--- src/rtl/handshake_fifo.sv ---
`default_nettype none
// ============================================================================
// Module   : handshake_fifo
// Purpose  : Bridges a req/ack producer (four-phase or two-phase toggle) to a
//            streaming valid/ready consumer through a DEPTH-entry FIFO.
//            An optional synchroniser conditions the producer request.
// Ports    : clk      - sole clock, rising edge
//            reset_n  - synchronous active-low reset
//            reqIn    - producer request (level in MODE 0, toggle in MODE 1)
//            dataIn   - producer data, stable from req change until ack
//            ackIn    - acknowledge back to the producer
//            validOut - consumer data valid (FIFO not empty)
//            readyIn  - consumer ready
//            dataOut  - head-of-FIFO word, 0 when empty (show-ahead)
//            count    - number of words held
//            full     - count == DEPTH
//            empty    - count == 0
// Revision : 1.0 - initial release
// ============================================================================
module handshake_fifo #(
  parameter int N           = 8,
  parameter int DEPTH       = 4,
  parameter int MODE        = 0,
  parameter int SYNC_STAGES = 0
) (
  input  logic                       clk,
  input  logic                       reset_n,
  input  logic                       reqIn,
  input  logic [N-1:0]               dataIn,
  output logic                       ackIn,
  output logic                       validOut,
  input  logic                       readyIn,
  output logic [N-1:0]               dataOut,
  output logic [$clog2(DEPTH+1)-1:0] count,
  output logic                       full,
  output logic                       empty
);

  localparam int PTR_W = $clog2(DEPTH);
  localparam int CNT_W = $clog2(DEPTH + 1);

  localparam logic [CNT_W-1:0] c_full_count = CNT_W'(DEPTH);
  localparam logic [CNT_W-1:0] c_cnt_one    = CNT_W'(1);
  localparam logic [PTR_W-1:0] c_ptr_one    = PTR_W'(1);

  logic             req_s;
  logic             push;
  logic             pop;

  logic             ack_q,    ack_d;
  logic [PTR_W-1:0] wr_ptr_q, wr_ptr_d;
  logic [PTR_W-1:0] rd_ptr_q, rd_ptr_d;
  logic [CNT_W-1:0] count_q,  count_d;
  logic             full_q,   full_d;
  logic             empty_q,  empty_d;

  logic [N-1:0]     mem [DEPTH];

  // --------------------------------------------------------------------------
  // Request conditioning: either used directly or passed through a flop chain
  // --------------------------------------------------------------------------
  generate
    if (SYNC_STAGES == 0) begin : g_no_sync
      assign req_s = reqIn;
    end else begin : g_sync
      logic [SYNC_STAGES-1:0] sync_q, sync_d;

      always_comb begin
        sync_d    = sync_q;
        sync_d[0] = reqIn;
        for (int i = 1; i < SYNC_STAGES; i++) begin
          sync_d[i] = sync_q[i-1];
        end
      end

      always_ff @(posedge clk) begin
        if (!reset_n) begin
          sync_q <= '0;
        end else begin
          sync_q <= sync_d;
        end
      end

      assign req_s = sync_q[SYNC_STAGES-1];
    end
  endgenerate

  // --------------------------------------------------------------------------
  // Producer handshake. Push is gated by the registered full flag, so a
  // producer facing a full FIFO simply sees its ack held in the old phase.
  // --------------------------------------------------------------------------
  generate
    if (MODE == 0) begin : g_four_phase
      // ack low + req high = new word; ack returns to zero once req drops,
      // so a held request can never be captured twice.
      assign push = req_s && !ack_q && !full_q;

      always_comb begin
        ack_d = ack_q;
        if (push) begin
          ack_d = 1'b1;
        end else if (ack_q && !req_s) begin
          ack_d = 1'b0;
        end
      end
    end else begin : g_two_phase
      // Any phase difference between req and ack is one outstanding word;
      // copying req into ack closes it.
      assign push = (req_s != ack_q) && !full_q;

      always_comb begin
        ack_d = ack_q;
        if (push) begin
          ack_d = req_s;
        end
      end
    end
  endgenerate

  // --------------------------------------------------------------------------
  // FIFO bookkeeping. DEPTH is a power of two, so pointer overflow is the
  // modulo-DEPTH wrap.
  // --------------------------------------------------------------------------
  assign pop = !empty_q && readyIn;

  always_comb begin
    wr_ptr_d = wr_ptr_q;
    rd_ptr_d = rd_ptr_q;
    count_d  = count_q;

    if (push) begin
      wr_ptr_d = wr_ptr_q + c_ptr_one;
    end
    if (pop) begin
      rd_ptr_d = rd_ptr_q + c_ptr_one;
    end

    if (push && !pop) begin
      count_d = count_q + c_cnt_one;
    end else if (!push && pop) begin
      count_d = count_q - c_cnt_one;
    end

    full_d  = (count_d == c_full_count);
    empty_d = (count_d == '0);
  end

  always_ff @(posedge clk) begin
    if (!reset_n) begin
      ack_q    <= 1'b0;
      wr_ptr_q <= '0;
      rd_ptr_q <= '0;
      count_q  <= '0;
      full_q   <= 1'b0;
      empty_q  <= 1'b1;
    end else begin
      ack_q    <= ack_d;
      wr_ptr_q <= wr_ptr_d;
      rd_ptr_q <= rd_ptr_d;
      count_q  <= count_d;
      full_q   <= full_d;
      empty_q  <= empty_d;
    end
  end

  // Storage is deliberately left unreset; the empty flag masks stale words.
  always_ff @(posedge clk) begin
    if (reset_n && push) begin
      mem[wr_ptr_q] <= dataIn;
    end
  end

  // --------------------------------------------------------------------------
  // Outputs
  // --------------------------------------------------------------------------
  assign ackIn    = ack_q;
  assign validOut = !empty_q;
  assign dataOut  = empty_q ? '0 : mem[rd_ptr_q];
  assign count    = count_q;
  assign full     = full_q;
  assign empty    = empty_q;

endmodule
`default_nettype wire

--- config.mk ---
export PLATFORM = ihp-sg13g2
export DESIGN_NAME = handshake_fifo
export DESIGN_NICKNAME = d
export VERILOG_FILES = /design/src/rtl/handshake_fifo.sv
export SDC_FILE = /design/constraint.sdc
export NUM_CORES = 1
export LEC_CHECK = 0
export BUFFER_PORTS_ARGS = -buffer_cell sg13g2_buf_4
export CORE_ASPECT_RATIO = 1.25
export CORE_UTILIZATION = 58
export CTS_BUF_LIST = sg13g2_buf_2
export DETAILED_ROUTE_END_ITERATION = 12
export PLACE_DENSITY = 0.87
export SYNTH_ARGS = -nofsm -noshare
export SYNTH_HDL_FRONTEND = slang
export SYNTH_SLANG_ARGS = --single-unit
--- constraint.sdc ---
create_clock -name clk -period 1.4 [get_ports clk]
set_input_delay 0 -clock clk [delete_from_list [all_inputs] [get_ports clk]]
set_output_delay 0 -clock clk [all_outputs]
set_load 0.02 [all_outputs]
--- ihp-sg13g2_excerpts/config.mk ---
# Excerpt of ihp-sg13g2/config.mk
# A value set with ?= is a default, which the design's own settings replace.
export DONT_USE_CELLS += \
sg13g2_lgcp_1 \
sg13g2_sighold \
sg13g2_slgcp_1 \
sg13g2_dfrbp_2
export IO_PLACER_V ?= Metal2
export IO_PLACER_H ?= Metal3
export MIN_ROUTING_LAYER    ?= Metal2
export MAX_ROUTING_LAYER    ?= Metal5
--- ihp-sg13g2_excerpts/tech.lef ---
# Excerpt of ihp-sg13g2/lef/sg13g2_tech.lef
LAYER Metal2
  TYPE ROUTING ;
  DIRECTION VERTICAL ;
  PITCH 0.48 ;
  WIDTH 0.20 ;
END Metal2
LAYER Metal3
  TYPE ROUTING ;
  DIRECTION HORIZONTAL ;
  PITCH 0.42 ;
  WIDTH 0.20 ;
END Metal3
LAYER Metal4
  TYPE ROUTING ;
  DIRECTION VERTICAL ;
  PITCH 0.48 ;
  WIDTH 0.20 ;
END Metal4
LAYER Metal5
  TYPE ROUTING ;
  DIRECTION HORIZONTAL ;
  PITCH 0.42 ;
  WIDTH 0.20 ;
END Metal5
# Excerpt of ihp-sg13g2/lef/sg13g2_stdcell.lef
SITE CoreSite
  CLASS CORE ;
  SIZE 0.48 BY 3.78 ;
END CoreSite
--- ihp-sg13g2_excerpts/setRC.tcl ---
# Excerpt of ihp-sg13g2/setRC.tcl
# Resistance in kohm and capacitance in pF, per um of wire. Final timing uses extracted values instead.
set_layer_rc -layer Metal2 -resistance 2.53519E-03 -capacitance 1.69121E-04
set_layer_rc -layer Metal3 -resistance 1.54329E-03 -capacitance 1.82832E-04
set_layer_rc -layer Metal4 -resistance 6.31424E-04 -capacitance 1.66454E-04
set_layer_rc -layer Metal5 -resistance 6.84051E-04 -capacitance 8.57431E-05
set_wire_rc -signal -resistance 2.07259E-03 -capacitance 1.73072E-04
set_wire_rc -clock -resistance 2.48603E-03 -capacitance 1.44812E-04
--- ihp-sg13g2_excerpts/cells.lib ---
/* Parts of the Liberty data used for synthesis and timing (excerpt, values as in the source). It
   holds, for a selection of cell families, the type with the most total area after synthesis of run
   1. It also covers part of the worst setup path after layout of run 1. Some of that path's arcs
   have their delay table, in full. Further tables are examples, with their first few index points
   only. Other cells, attributes and tables are omitted. */
/* ihp-sg13g2/lib/sg13g2_stdcell_typ_1p20V_25C.lib */
library (sg13g2_stdcell_typ_1p20V_25C) {
  delay_model : table_lookup;
  capacitive_load_unit (1,pf);
  leakage_power_unit : "1pW";
  time_unit : "1ns";
  voltage_unit : "1V";
  nom_temperature : 25;
  nom_voltage : 1.2;
  operating_conditions (sg13g2_stdcell_typ_1p20V_25C) {
    process : 1;
    temperature : 25;
    voltage : 1.2;
  }
  lu_table_template (TIMING_DELAY_7x7ds1) {
    variable_1 : input_net_transition;
    variable_2 : total_output_net_capacitance;
  }
  power_lut_template (passive_POWER_7x1ds1) {
    variable_1 : input_transition_time;
  }
  cell (sg13g2_a22oi_1) {
    area : 10.8486;
    cell_leakage_power : 138.865;
    pin (Y) {
      direction : "output";
      function : "!((A1*A2)+(B1*B2))";
    }
    pin (A1) {
      direction : "input";
      capacitance : 0.00310361;
    }
    pin (A2) {
      direction : "input";
      capacitance : 0.00309569;
    }
    pin (B1) {
      direction : "input";
      capacitance : 0.00303787;
    }
    pin (B2) {
      direction : "input";
      capacitance : 0.00301539;
    }
  }
  cell (sg13g2_and2_1) {
    area : 9.072;
    cell_leakage_power : 137.61;
    pin (X) {
      direction : "output";
      function : "(A*B)";
      timing () {
        related_pin : "B";
        timing_sense : positive_unate;
        timing_type : combinational;
        cell_fall (TIMING_DELAY_7x7ds1) {
          index_1 ("0.0186, 0.0966, 0.174, 0.3294, 0.6408, 1.263, 2.5074");
          index_2 ("0.001, 0.0234, 0.039, 0.0648, 0.108, 0.18, 0.3");
          values ( \
            "0.0614448, 0.117965, 0.153018, 0.210706, 0.306659, 0.466508, 0.732921", \
            "0.0973659, 0.155017, 0.190214, 0.247848, 0.344, 0.503835, 0.770086", \
            "0.120862, 0.179861, 0.215178, 0.272913, 0.36892, 0.528953, 0.795142", \
            "0.154212, 0.216689, 0.252002, 0.309939, 0.406068, 0.566132, 0.832455", \
            "0.199945, 0.269128, 0.304506, 0.362277, 0.458214, 0.618285, 0.88465", \
            "0.256306, 0.336777, 0.373573, 0.431159, 0.526749, 0.68673, 0.952606", \
            "0.325908, 0.424188, 0.463893, 0.524454, 0.62005, 0.77953, 1.04597" \
          );
        }
      }
    }
    pin (A) {
      direction : "input";
      capacitance : 0.00254256;
    }
    pin (B) {
      direction : "input";
      capacitance : 0.00253612;
    }
  }
  cell (sg13g2_buf_4) {
    area : 14.5152;
    pin (X) {
      direction : "output";
      function : "A";
      timing () {
        related_pin : "A";
        timing_sense : positive_unate;
        timing_type : combinational;
        cell_fall (TIMING_DELAY_7x7ds1) {
          index_1 ("0.0186, 0.0966, 0.174, 0.3294, 0.6408, 1.263, 2.5074");
          index_2 ("0.001, 0.0936, 0.156, 0.2592, 0.432, 0.72, 1.2");
          values ( \
            "0.0624446, 0.126646, 0.162059, 0.219971, 0.3164, 0.47678, 0.744084", \
            "0.0998451, 0.165055, 0.200625, 0.258456, 0.354944, 0.515315, 0.782426", \
            "0.124525, 0.191821, 0.227359, 0.285247, 0.381483, 0.541902, 0.809068", \
            "0.159644, 0.231784, 0.267445, 0.325087, 0.421314, 0.581694, 0.848629", \
            "0.206049, 0.287523, 0.324136, 0.381138, 0.476863, 0.636349, 0.903047", \
            "0.260422, 0.356317, 0.393672, 0.451581, 0.546171, 0.704788, 0.970741", \
            "0.316414, 0.433542, 0.476436, 0.536923, 0.632485, 0.792146, 1.05667" \
          );
        }
      }
    }
    pin (A) {
      direction : "input";
      capacitance : 0.00370215;
    }
  }
  cell (sg13g2_dfrbpq_1) {
    area : 48.9888;
    cell_leakage_power : 510.516;
    pin (Q) {
      direction : "output";
      function : "IQ";
      timing () {
        related_pin : "CLK";
        timing_sense : non_unate;
        timing_type : rising_edge;
        cell_rise (TIMING_DELAY_7x7ds1) {
          index_1 ("0.0186, 0.0966, 0.174, 0.3294, 0.6408, 1.263, 2.5074");
          index_2 ("0.001, 0.0234, 0.039, 0.0648, 0.108, 0.18, 0.3");
          values ( \
            "0.156312, 0.221556, 0.264872, 0.336742, 0.456284, 0.655461, 0.98727", \
            "0.193883, 0.259702, 0.303134, 0.374646, 0.494267, 0.693571, 1.02603", \
            "0.219552, 0.28525, 0.328671, 0.400172, 0.519756, 0.718981, 1.05283", \
            "0.258003, 0.323679, 0.367198, 0.438686, 0.558207, 0.75734, 1.0894", \
            "0.313349, 0.378983, 0.422406, 0.494019, 0.613563, 0.812697, 1.14462", \
            "0.389671, 0.455303, 0.498808, 0.570266, 0.689911, 0.889149, 1.22102", \
            "0.492522, 0.55849, 0.601935, 0.673454, 0.793027, 0.992345, 1.32417" \
          );
        }
      }
    }
    pin (CLK) {
      direction : "input";
      capacitance : 0.00276968;
      internal_power () {
        rise_power (passive_POWER_7x1ds1) {
          index_1 ("0.0186, 0.0966, 0.174");
          values ( \
            "0.0110468, 0.0106605, 0.0106869" \
          );
        }
      }
    }
    pin (D) {
      direction : "input";
      capacitance : 0.00141962;
    }
    pin (RESET_B) {
      direction : "input";
      capacitance : 0.00508666;
    }
    ff (IQ,IQN) {
      clear : "RESET_B'";
      clocked_on : "CLK";
      next_state : "D";
    }
  }
  cell (sg13g2_mux2_1) {
    area : 18.144;
    cell_leakage_power : 246.339;
    pin (X) {
      direction : "output";
      function : "(!S*A0)+(S*A1)";
    }
    pin (A0) {
      direction : "input";
      capacitance : 0.00278055;
    }
    pin (A1) {
      direction : "input";
      capacitance : 0.00288461;
    }
    pin (S) {
      direction : "input";
      capacitance : 0.00505031;
    }
  }
  cell (sg13g2_xnor2_1) {
    area : 14.5152;
    cell_leakage_power : 194.767;
    pin (Y) {
      direction : "output";
      function : "!(A^B)";
    }
    pin (A) {
      direction : "input";
      capacitance : 0.00562179;
    }
    pin (B) {
      direction : "input";
      capacitance : 0.00508831;
    }
  }
}
---- The excerpt's cells in the synthesized netlist of run 1 ----
cells by type
  cell type                      count  area of all instances (µm²)
  dfrbpq_1                       44     2155.5
  mux2_1                         35     635.0
  and2_1                         16     145.2
  xnor2_1                        4      58.1
  a22oi_1                        5      54.2
  types not in the excerpt (24)  50     722.1
  all cells                      154    3770.1

---- Cell delays on the worst setup path of the routed design of run 1 ----
Extracted parasitics: loads include the wires, and delays are computed at the effective capacitance, not at the whole load.
launch
  path kind ............................... register to output
  launch clock arrival .................... 0.2409 ns
arc by arc
  cell type  arc       edge in and out  wire delay to the input (ns)  slew at the input (ns)  fanout  load (pF)  cell delay (ns)
  dfrbpq_1   CLK -> Q  rise -> rise     0.0000                        0.0594                  8       0.1046     0.4654
  mux4_1     S0 -> X   rise -> fall     0.0028                        0.4252                  1       0.0046     0.3270
  and2_1     B -> X    fall -> fall     0.0000                        0.0509                  1       0.0040     0.0840
  buf_4      A -> X    fall -> fall     0.0000                        0.0263                  1       0.0236     0.0816
end of the path
  data arrival time ....................... 1.2023 ns
  data required time ...................... 1.4000 ns
  slack ................................... 0.1977 ns

==> results of run 1 <==
worst paths after layout:
check	startpoint	endpoint	slack, ps	depth (start not counted)
worst min-delay path	readyIn	full	80	4
worst min register to register	mem[1][0]	mem[1][0]	330	1
worst max-delay path	flop	dataOut[5]	200	3
worst max register to register	full	mem[1][2]	220	5
cells by family (layout without fill, tap and decap cells):
| logic type | Yosys count | in the layout | share of synthesized area [%] |
|---|---|---|---|
| xor+xnor | 4 | 4 | 1.54 |
| other cells | 1 | 44 | 0.193 |
| mux | 43 | 43 | 24.9 |
| compound gates | 10 | 10 | 2.79 |
| simple gates | 45 | 45 | 11.8 |
| flops | 44 | 44 | 57.2 |
| buf+inv | 7 | 59 | 1.54 |
power groups by stage:
stage               sequential (mW)  clock (mW)  combinational [mW]
global route                   2.26       0.454               0.670
finish                         2.24       0.393               0.615
CTS                            2.24       0.408               0.620
floorplan                      2.22           0               0.421
global placement               2.26           0               0.577
detailed placement             2.27           0               0.597
registers in the layout, summed over array words and instances, names as in the netlist, named ones only:
register,flops
empty,1
wr_ptr_q,2
ackIn,1
mem,32
rd_ptr_q,2
count,3
full,1
metrics by stage:
step           util, %  worst slack [ps]  total power [mW]
2_1_floorplan        -               310              2.64
3_3_place_gp      72.0               292              2.83
3_5_place_dp      72.0               216              2.87
4_1_cts           76.5               174              3.27
5_1_grt           76.5              94.4              3.39
6_report          76.5               198              3.25
final cells by class:
class                   instances  area, sq um
multi-input cells             102         1550
clock buffers                   9         81.6
tie cells                      44          319
inverters                       4         34.5
repair buffers                 42          595
flip-flops and latches         44         2160
clock inverters                 4         21.8
fillers                       241         1460
metal layers:
metal | track usage, % | up-vias
Metal1 | - | 743
Metal2 | 19.1 | 668
Metal3 | 9.30 | 48
Metal4 | 0.488 | 2
Metal5 | 0 | -
synth_stat cells, drive strengths merged:
cell,instances,area [sq um]
tiehi,1,7.26
nor4,2,32.7
nand2,5,39.9
buf,3,23.6
nor2b,5,45.4
xnor2,4,58.1
nand2b,4,41.7
nor3,5,59.9
or4,1,14.5
nand4,1,10.9
dfrbpq,44,2160
a21oi,2,18.1
nor2,4,32.7
a221oi,1,14.5
and2,16,145
a22oi,5,54.2
inv,4,34.5
o21ai,2,18.1
and4,1,14.5
mux2,35,635
mux4,8,305
nand3,1,9.07
layout by cell type (no fill, tap or decap), types with 2 or more instances in the layout:
cell type	netlist	routed
inv_1	3	7
nor3_2	2	2
a22oi_1	5	5
buf_2	1	10
mux4_1	8	8
a21oi_1	2	2
buf_1	2	4
nand2_1	4	4
xnor2_1	4	4
dlygate4sd3_1	0	11
nor2b_1	5	5
nor2_1	3	3
nand2b_1	3	3
tiehi	1	44
o21ai_1	2	2
dfrbpq_1	44	44
mux2_1	35	35
nor3_1	3	3
and2_1	16	16
buf_4	0	26
worst max-delay path, stage by stage, from the launching register on:
cell and delay, ps:
dfrbpq_1 470, mux4_1 330, and2_1 80, buf_4 80
==> metrics.md, run 1 <==
| Metric | Value |
|---|---|
| Outcome | `complete, no violations` |
| DRT Wirelength | `6110 um` |
| Reg power frac | `68.9%` |
| Nets | `259` |
| HP Class | `in -> reg` |
| Residual DRC | `0` |
| Comb pwr share | `18.9%` |
| Max VDD drop | `3.95 mV` |
| Port Buf Inserts | `26` |
| Clock transition at path regs | `60 ps` |
| Antenna Nets Post-Route | `0` |
| P&R area growth vs syn | `26.2%` |
| Placed Cells | `225` |
| Fmax achieved | `0.832 GHz` |
| CTS tree | `done` |
| Setup Viol. Count Final | `0` |
| Root Driver | `buf_2` |
| Core area | `6220 sq um` |
| Sink Count | `44` |
| Wl on Metal2 | `3480 um` |
| Synth warnings | `1` |
| Post-layout min period | `1200 ps` |
| Routability cong. | `0.490` |
| First-pass GRT wire length | `10100 um` |
| Vert. Die Dim | `125 um` |
| Worst skew pair latency | `250 ps` |
| Switching power | `622 uW` |
| Overall Global Routing Usage | `6.96%` |
| Ports | `27` |
| Clock Tree Buf Depth | `2` |
| Largest net degree at the start of global routing | `9` |
| Synth unique cells | `29` |
| Critical path type | `reg -> out` |
| Vias in the first global route | `1578` |
| Final slew viol count | `0` |
| Post-Layout Cell Count | `249` |
| Post-Synthesis Cells | `154` |
| HPWL after detailed placement | `4590 um` |
| DRT Pass-1 Iters | `4` |
| Syn Area/Cell | `24.5 sq um` |
| GRT overflow | `0` |
| Initial antenna violation count | `0` |
| # Taps | `0` |
| Slew @ Worst Pin | `425 ps` |
| Seq cells post-synth | `44` |
| Post-synthesis sequential area ratio | `57.2%` |
| Pins over their fanout limit | `0` |
| Vias | `1461` |
| Number of setup buffers added after CTS | `0` |
| Die ar. | `13400 sq um` |
| Initial core utilization | `60.6%` |
| RSZ-0062 raised after global routing | `no` |
| Lkg Pwr | `125 nW` |
| Floorplan die width | `107 um` |
| Crit-path max FO | `8` |
| Required time worst endpoint | `1400 ps` |
| Hold WS | `78.2 ps` |
| Cell Area, Synth | `3770 sq um` |
| Max_slew headroom | `83.0%` |
| Power Density | `683 nW/um^2` |
| Power Internal | `2.63 mW` |
| Final critical-path share of the clock period | `85.9%` |
| DR vias/cell | `5.87` |
| Num CTS Buffers | `9` |
| Crit. End Element | `output pin` |
| Clock network fraction of total power | `12.1%` |
| Sw frac | `19.1%` |
| Wirelength per Cell | `24.5 um` |
| Detail Route Metal3 WL | `2340 um` |
| Clock Skew | `4.36 ps` |
| Placed cell areas | `4470 sq um` |
| Post-CTS sizing | `0` |
| Final Instance Area | `4760 sq um` |
| N_diodes | `0` |
| CTS Hold Bufs | `11` |
| Startpoint Class | `flop` |
| Maxcap violations | `0` |
| Iter 0 DRT Violations | `107` |
| Crit path DAT | `1200 ps` |
| Top Metal Used | `Metal5` |
| H-tree depth | `3` |
| Final hold vios | `0` |
| Share of cells above drive strength 1 | `17.3%` |
| Setup tns final | `0 ps` |
| Metal4 WL | `282 um` |
| # rows | `23` |
(Power assumes the default switching activity.)
==> run 2: changes to the inputs <==
- ABC_AREA: unset -> 1
- CORE_UTILIZATION: 58 -> 59
- PLACE_DENSITY: 0.87 -> 0.88
==> metrics.md, run 2 <==
| Metric | Value |
|---|---|
| Compound-Gate Fraction of Synth Area | `13.3%` |
| Routability cong. | `0.468` |
| Post-layout min period | `1130 ps` |
| Top-area cell type share of the netlist area | `55.6%` |
| CTS Hold Bufs | `10` |
| Post-CTS sizing | `0` |
| H-tree depth | `3` |
| Number of setup buffers added after CTS | `0` |
| Max_slew headroom | `91.5%` |
| Fmax achieved | `0.885 GHz` |
| Leading post-synthesis cells by cell area | `dfrbpq_1, o21ai_1, nand2_1` |
| Clock transition at path regs | `60 ps` |
| Syn Area/Cell | `16.0 sq um` |
| Final slew viol count | `0` |
| Antenna Nets Post-Route | `0` |
| Largest family of logic cells by synthesized area | `simple AND/OR/NAND/NOR gates` |
| Cell Area, Synth | `3880 sq um` |
| P&R area growth vs syn | `23.4%` |
| Startpoint Class | `flop` |
| Worst skew pair latency | `250 ps` |
| Initial antenna violation count | `0` |
| Initial core utilization | `62.0%` |
| Reg2reg end | `mem[1][3]` |
| Residual DRC | `0` |
| DRT Pass-1 Iters | `4` |
| DRT Wirelength | `6430 um` |
| Top cells by count, synth | `dfrbpq_1, nand2_1, o21ai_1, inv_1` |
| # rows | `23` |
| Maxcap violations | `0` |
| Vias in the first global route | `1734` |
| Synth area leader | `dfrbpq_1` |
| Nets | `348` |
| Slew @ Worst Pin | `214 ps` |
| Crit-path max FO | `8` |
| Max VDD drop | `7.31 mV` |
| Crit path DAT | `1130 ps` |
| Metal4 WL | `138 um` |
| Sink Count | `44` |
| # Taps | `0` |
| Setup tns final | `0 ps` |
| Vert. Die Dim | `126 um` |
| Critical path type | `reg -> out` |
| Port Buf Inserts | `26` |
| Core area | `6260 sq um` |
| Most common cell in the netlist | `dfrbpq_1` |
| First-pass GRT wire length | `10400 um` |
| HPWL after detailed placement | `4950 um` |
| Final Core Density | `76.5%` |
| Overall Global Routing Usage | `7.12%` |
| Final worst slack | `270 ps` |
| Final hold vios | `0` |
| Seq cells post-synth | `44` |
| Xor/xnor share of the synthesized area | `0.748%` |
| HP Class | `in -> reg` |
| GRT overflow | `0` |
| Share of cells above drive strength 1 | `13.9%` |
| Hold Path Depth | `5` |
| Commonest non-fill, non-tap cells in the layout | `dfrbpq_1, tiehi, nand2_1` |
| Ports | `27` |
| Crit. End Element | `output pin` |
| DR vias/cell | `5.12` |
| Wl on Metal2 | `3880 um` |
| Lkg Pwr | `119 nW` |
| R2R Setup Slk | `310 ps` |
| Floorplan die width | `108 um` |
| Clock Skew | `10.2 ps` |
| Clock Tree Buf Depth | `2` |
| Vias | `1730` |
| Crit Reg-Reg Startpoint | `full` |
| Required time worst endpoint | `1400 ps` |
| Root Driver | `buf_2` |
| Num CTS Buffers | `9` |
| Pins over their fanout limit | `0` |
| Die ar. | `13500 sq um` |
| Setup Viol. Count Final | `0` |
| Worst-case reg-to-reg path depth | `6` |
| Max reg flops | `32` |
| Worst slack, placed | `335 ps` |
| Final critical-path share of the clock period | `80.7%` |
| Critical path capture point | `dataOut[2]` |
| Synth unique cells | `26` |
| Iter 0 DRT Violations | `85` |
| Simple-gate share of the synthesized area | `21.2%` |
| Largest Register | `mem` |
| Detail Route Metal3 WL | `2410 um` |
| Largest net degree at the start of global routing | `9` |
| RSZ-0062 raised after global routing | `no` |
| Wirelength per Cell | `19.0 um` |
| Power Density | `837 nW/um^2` |
| Outcome | `complete, no violations` |
| Post-Synthesis Cells | `243` |
| Worst hold start | `readyIn` |
| Hold WS | `56.8 ps` |
| Synth warnings | `1` |
| Placed Cells | `315` |
| Post-synthesis sequential area ratio | `55.6%` |
| Multiplexer area fraction after synthesis | `0%` |
| CTS tree | `done` |
| N_diodes | `0` |
| Top_reg_cell synth | `dfrbpq_1` |
| Post-Layout Cell Count | `338` |
==> run 2: cell types whose count changed after synthesis, moves of 3 or more <==
cell	change
o21ai_1	+39
nand2_1	+38
mux2_1	-35
inv_1	+24
and2_1	-16
a21oi_1	+14
nand2b_1	+13
nand3_1	+13
mux4_1	-8
a22oi_1	-5
buf_4	+4
buf_2	+3
nor2b_1	-3
==> run 2: report_power, final <==
group | switching [mW] | internal [mW] | total (mW)
Clock | 0.259 | 0.136 | 0.394
Sequential | 0.164 | 2.32 | 2.48
Combinational | 0.594 | 0.538 | 1.13
Total | 1.02 | 2.99 | 4.01
==> run 2: area by class of cell <==
type                       count  area [sq um]
tie                           44           319
clock inverter                 4          21.8
fill                         287          1470
sequential                    44          2160
multi-input combinational    155          1370
timing repair buffer          52           657
inverter                      30           183
clock buffer                   9          81.6
==> run 2: cells by family (layout without fill, tap and decap cells) <==
family	after synthesis	after routing
AND/OR/NAND/NOR	96	96
AO/OA/AOI/OAI	57	57
flip-flops	44	44
buffers and inverters	43	95
XOR/XNOR	2	2
other	1	44
==> run 2: how the worst min path moves through the flow <==
stage | endpoint | slack (ps)
after global placement | ackIn | 170
after detailed placement | ackIn | 160
final | flop | 60
after CTS | flop | 50
after floorplan | ackIn | 80
after global routing | flop | 60
==> run 2: per-stage QoR <==
stage          total power, mW  instance area, sq um
3_5_place_dp              3.63                  4520
5_1_grt                   4.22                  4790
6_report                  4.01                  4790
3_3_place_gp              3.57                  4520
2_1_floorplan             3.24                  4190
4_1_cts                   4.03                  4790
==> run 2: routing by layer <==
| metal | part of all wire [%] | global-route usage (%) |
|---|---|---|
| Metal2 | 60 | 19.4 |
| Metal3 | 37 | 9.99 |
| Metal4 | 2.1 | 0 |
| Metal5 | 0 | 0 |
==> run 2: critical path: stages (launching register included) <==
cell and delay (ps):
dfrbpq_1 190, inv_1 120, buf_1 200, a21oi_1 100, o21ai_1 70, a21oi_1 100
buf_4 100
==> run 3: changes to the inputs <==
- ABC_AREA: 1 -> 0
- CORE_UTILIZATION: 59 -> 58
- PLACE_DENSITY: 0.88 -> 0.87
- clock period: 1.4 -> 1.2 ns (I/O delays scaled with it)
==> metrics.md, run 3 (synthesized netlist as in run 1, its figures left out) <==
| Metric | Value |
|---|---|
| First-pass GRT wire length | `10200 um` |
| Largest net degree at the start of global routing | `9` |
| Vias | `1420` |
| Post-Layout Cell Count | `252` |
| Initial core utilization | `60.6%` |
| CTS tree | `done` |
| HP Class | `in -> reg` |
| DRT Pass-1 Iters | `4` |
| Worst path max stage delay | `310 ps` |
| Final Core Density | `77.3%` |
| Slowest CP cell | `dfrbpq_1` |
| Core area | `6220 sq um` |
| Floorplan die width | `107 um` |
| Wirelength per Cell | `24.6 um` |
| Overall power | `3.81 mW` |
| Vias in the first global route | `1560` |
| P&R area growth vs syn | `27.5%` |
| Final hold vios | `0` |
| Power Density | `792 nW/um^2` |
| Clock Skew | `6.77 ps` |
| RSZ-0062 raised after global routing | `no` |
| Root Driver | `buf_2` |
| DR vias/cell | `5.63` |
| Largest Register | `mem` |
| Max reg flops | `32` |
| Number of fill cells | `244` |
| H-tree depth | `3` |
| Cell Chain, Critical Path | `buf_8, mux4_1, and2_1, buf_4` |
| Die ar. | `13400 sq um` |
| Commonest non-fill, non-tap cells in the layout | `dfrbpq_1, tiehi, mux2_1` |
| Crit path DAT | `1110 ps` |
| Residual DRC | `0` |
| Startpoint Class | `flop` |
| Outcome | `complete, no violations` |
| Routability cong. | `0.488` |
| Overall Global Routing Usage | `7.05%` |
| DRT Wirelength | `6210 um` |
| Seq. cell area | `2160 sq um` |
| Sink Count | `44` |
| # Taps | `0` |
| Vert. Die Dim | `125 um` |
| Final slew viol count | `0` |
| Antenna Nets Post-Route | `0` |
| N_diodes | `0` |
| Slew @ Worst Pin | `260 ps` |
| Crit. End Element | `output pin` |
| Pins over their fanout limit | `0` |
| Clock Tree Buf Depth | `2` |
| Initial antenna violation count | `0` |
| Crit-path max FO | `5` |
| Maxcap violations | `0` |
| Clock transition at path regs | `70 ps` |
| Final critical-path share of the clock period | `92.2%` |
| Setup Viol. Count Final | `0` |
| Number of setup buffers added after CTS | `0` |
| Nets | `262` |
| Share of cells above drive strength 1 | `18.7%` |
| Port Buf Inserts | `26` |
| Required time worst endpoint | `1200 ps` |
| GRT overflow | `0` |
| Ports | `27` |
| Num CTS Buffers | `9` |
| Critical path type | `reg -> out` |
| Worst skew pair latency | `250 ps` |
| Post-layout min period | `1110 ps` |
| # rows | `23` |
| Multi-input logic area | `1550 sq um` |
| Fmax achieved | `0.904 GHz` |
| Setup tns final | `0 ps` |
| HPWL after detailed placement | `4780 um` |
| Max VDD drop | `5.57 mV` |
| Placed Cells | `228` |
| Lkg Pwr | `121 nW` |
| Iter 0 DRT Violations | `93` |
| Max_slew headroom | `89.6%` |
-- run 3: changes by cell type in the layout (fill, tap and decap cells not counted), sizes merged, moves of 3 or more --
cell,before,now
a21oi,16,2
a22oi,0,5
and2,0,16
buf,51,43
inv,34,8
mux2,0,35
mux4,0,8
nand2,45,5
nand2b,18,4
nand3,14,1
nor2,7,4
o21ai,41,2
-- run 3: final cells by class --
class                   count  area share, %
clock buffers               9           1.70
clock inverters             4          0.453
inverters                   4          0.717
multi-input cells         102           32.3
flip-flops and latches     44           44.8
tie cells                  44           6.64
repair buffers             45           13.4
-- run 3: layer usage --
layer | vias up | track usage (%) | part of all wire, % | routed length, um
Metal5 | - | 0 | 0 | 0
Metal4 | 0 | 0.105 | 3.2 | 196
Metal3 | 41 | 9.58 | 37 | 2290
Metal2 | 625 | 19.5 | 60 | 3720
Metal1 | 754 | - | - | -
-- run 3: timing repair --
action | in CTS | in global routing
endpoints found under the hold margin | 36 | 0
hold buffers | 11 | 0
resized for setup | 0 | 1
setup endpoints to repair | 0 | 1
-- run 3: power breakdown --
part,switching [mW],total [mW],internal (mW)
registers,0.160,2.60,2.44
logic,0.270,0.742,0.472
clock network,0.305,0.463,0.158
total,0.735,3.81,3.07
-- run 3: per-stage QoR --
step	hold slack, ps	setup WS, ps	area (sq um)
6_report	63.0	93.4	4810
5_1_grt	48.6	4.75	4810
4_1_cts	51.1	73.0	4800
3_5_place_dp	164	108	4520
3_3_place_gp	166	177	4520
2_1_floorplan	79.9	110	4080
-- run 3: critical path: cells and delay by family, from the launching register on --
| kind | cells | cell delay [ps] |
|---|---|---|
| mux | 1 | 220 |
| simple gates | 1 | 80 |
| flops | 1 | 310 |
| buf+inv | 2 | 230 |
-- run 3: path summary, 6_finish.rpt --
path                                 from    endpoint  slack (ps)  cells past startpoint
worst max-delay path                 flop  dataOut[1]          90                      4
worst min-delay path              readyIn        full          60                      4
worst max register to register       full   mem[3][5]         100                      4
worst min register to register  mem[1][2]   mem[1][2]         330                      1
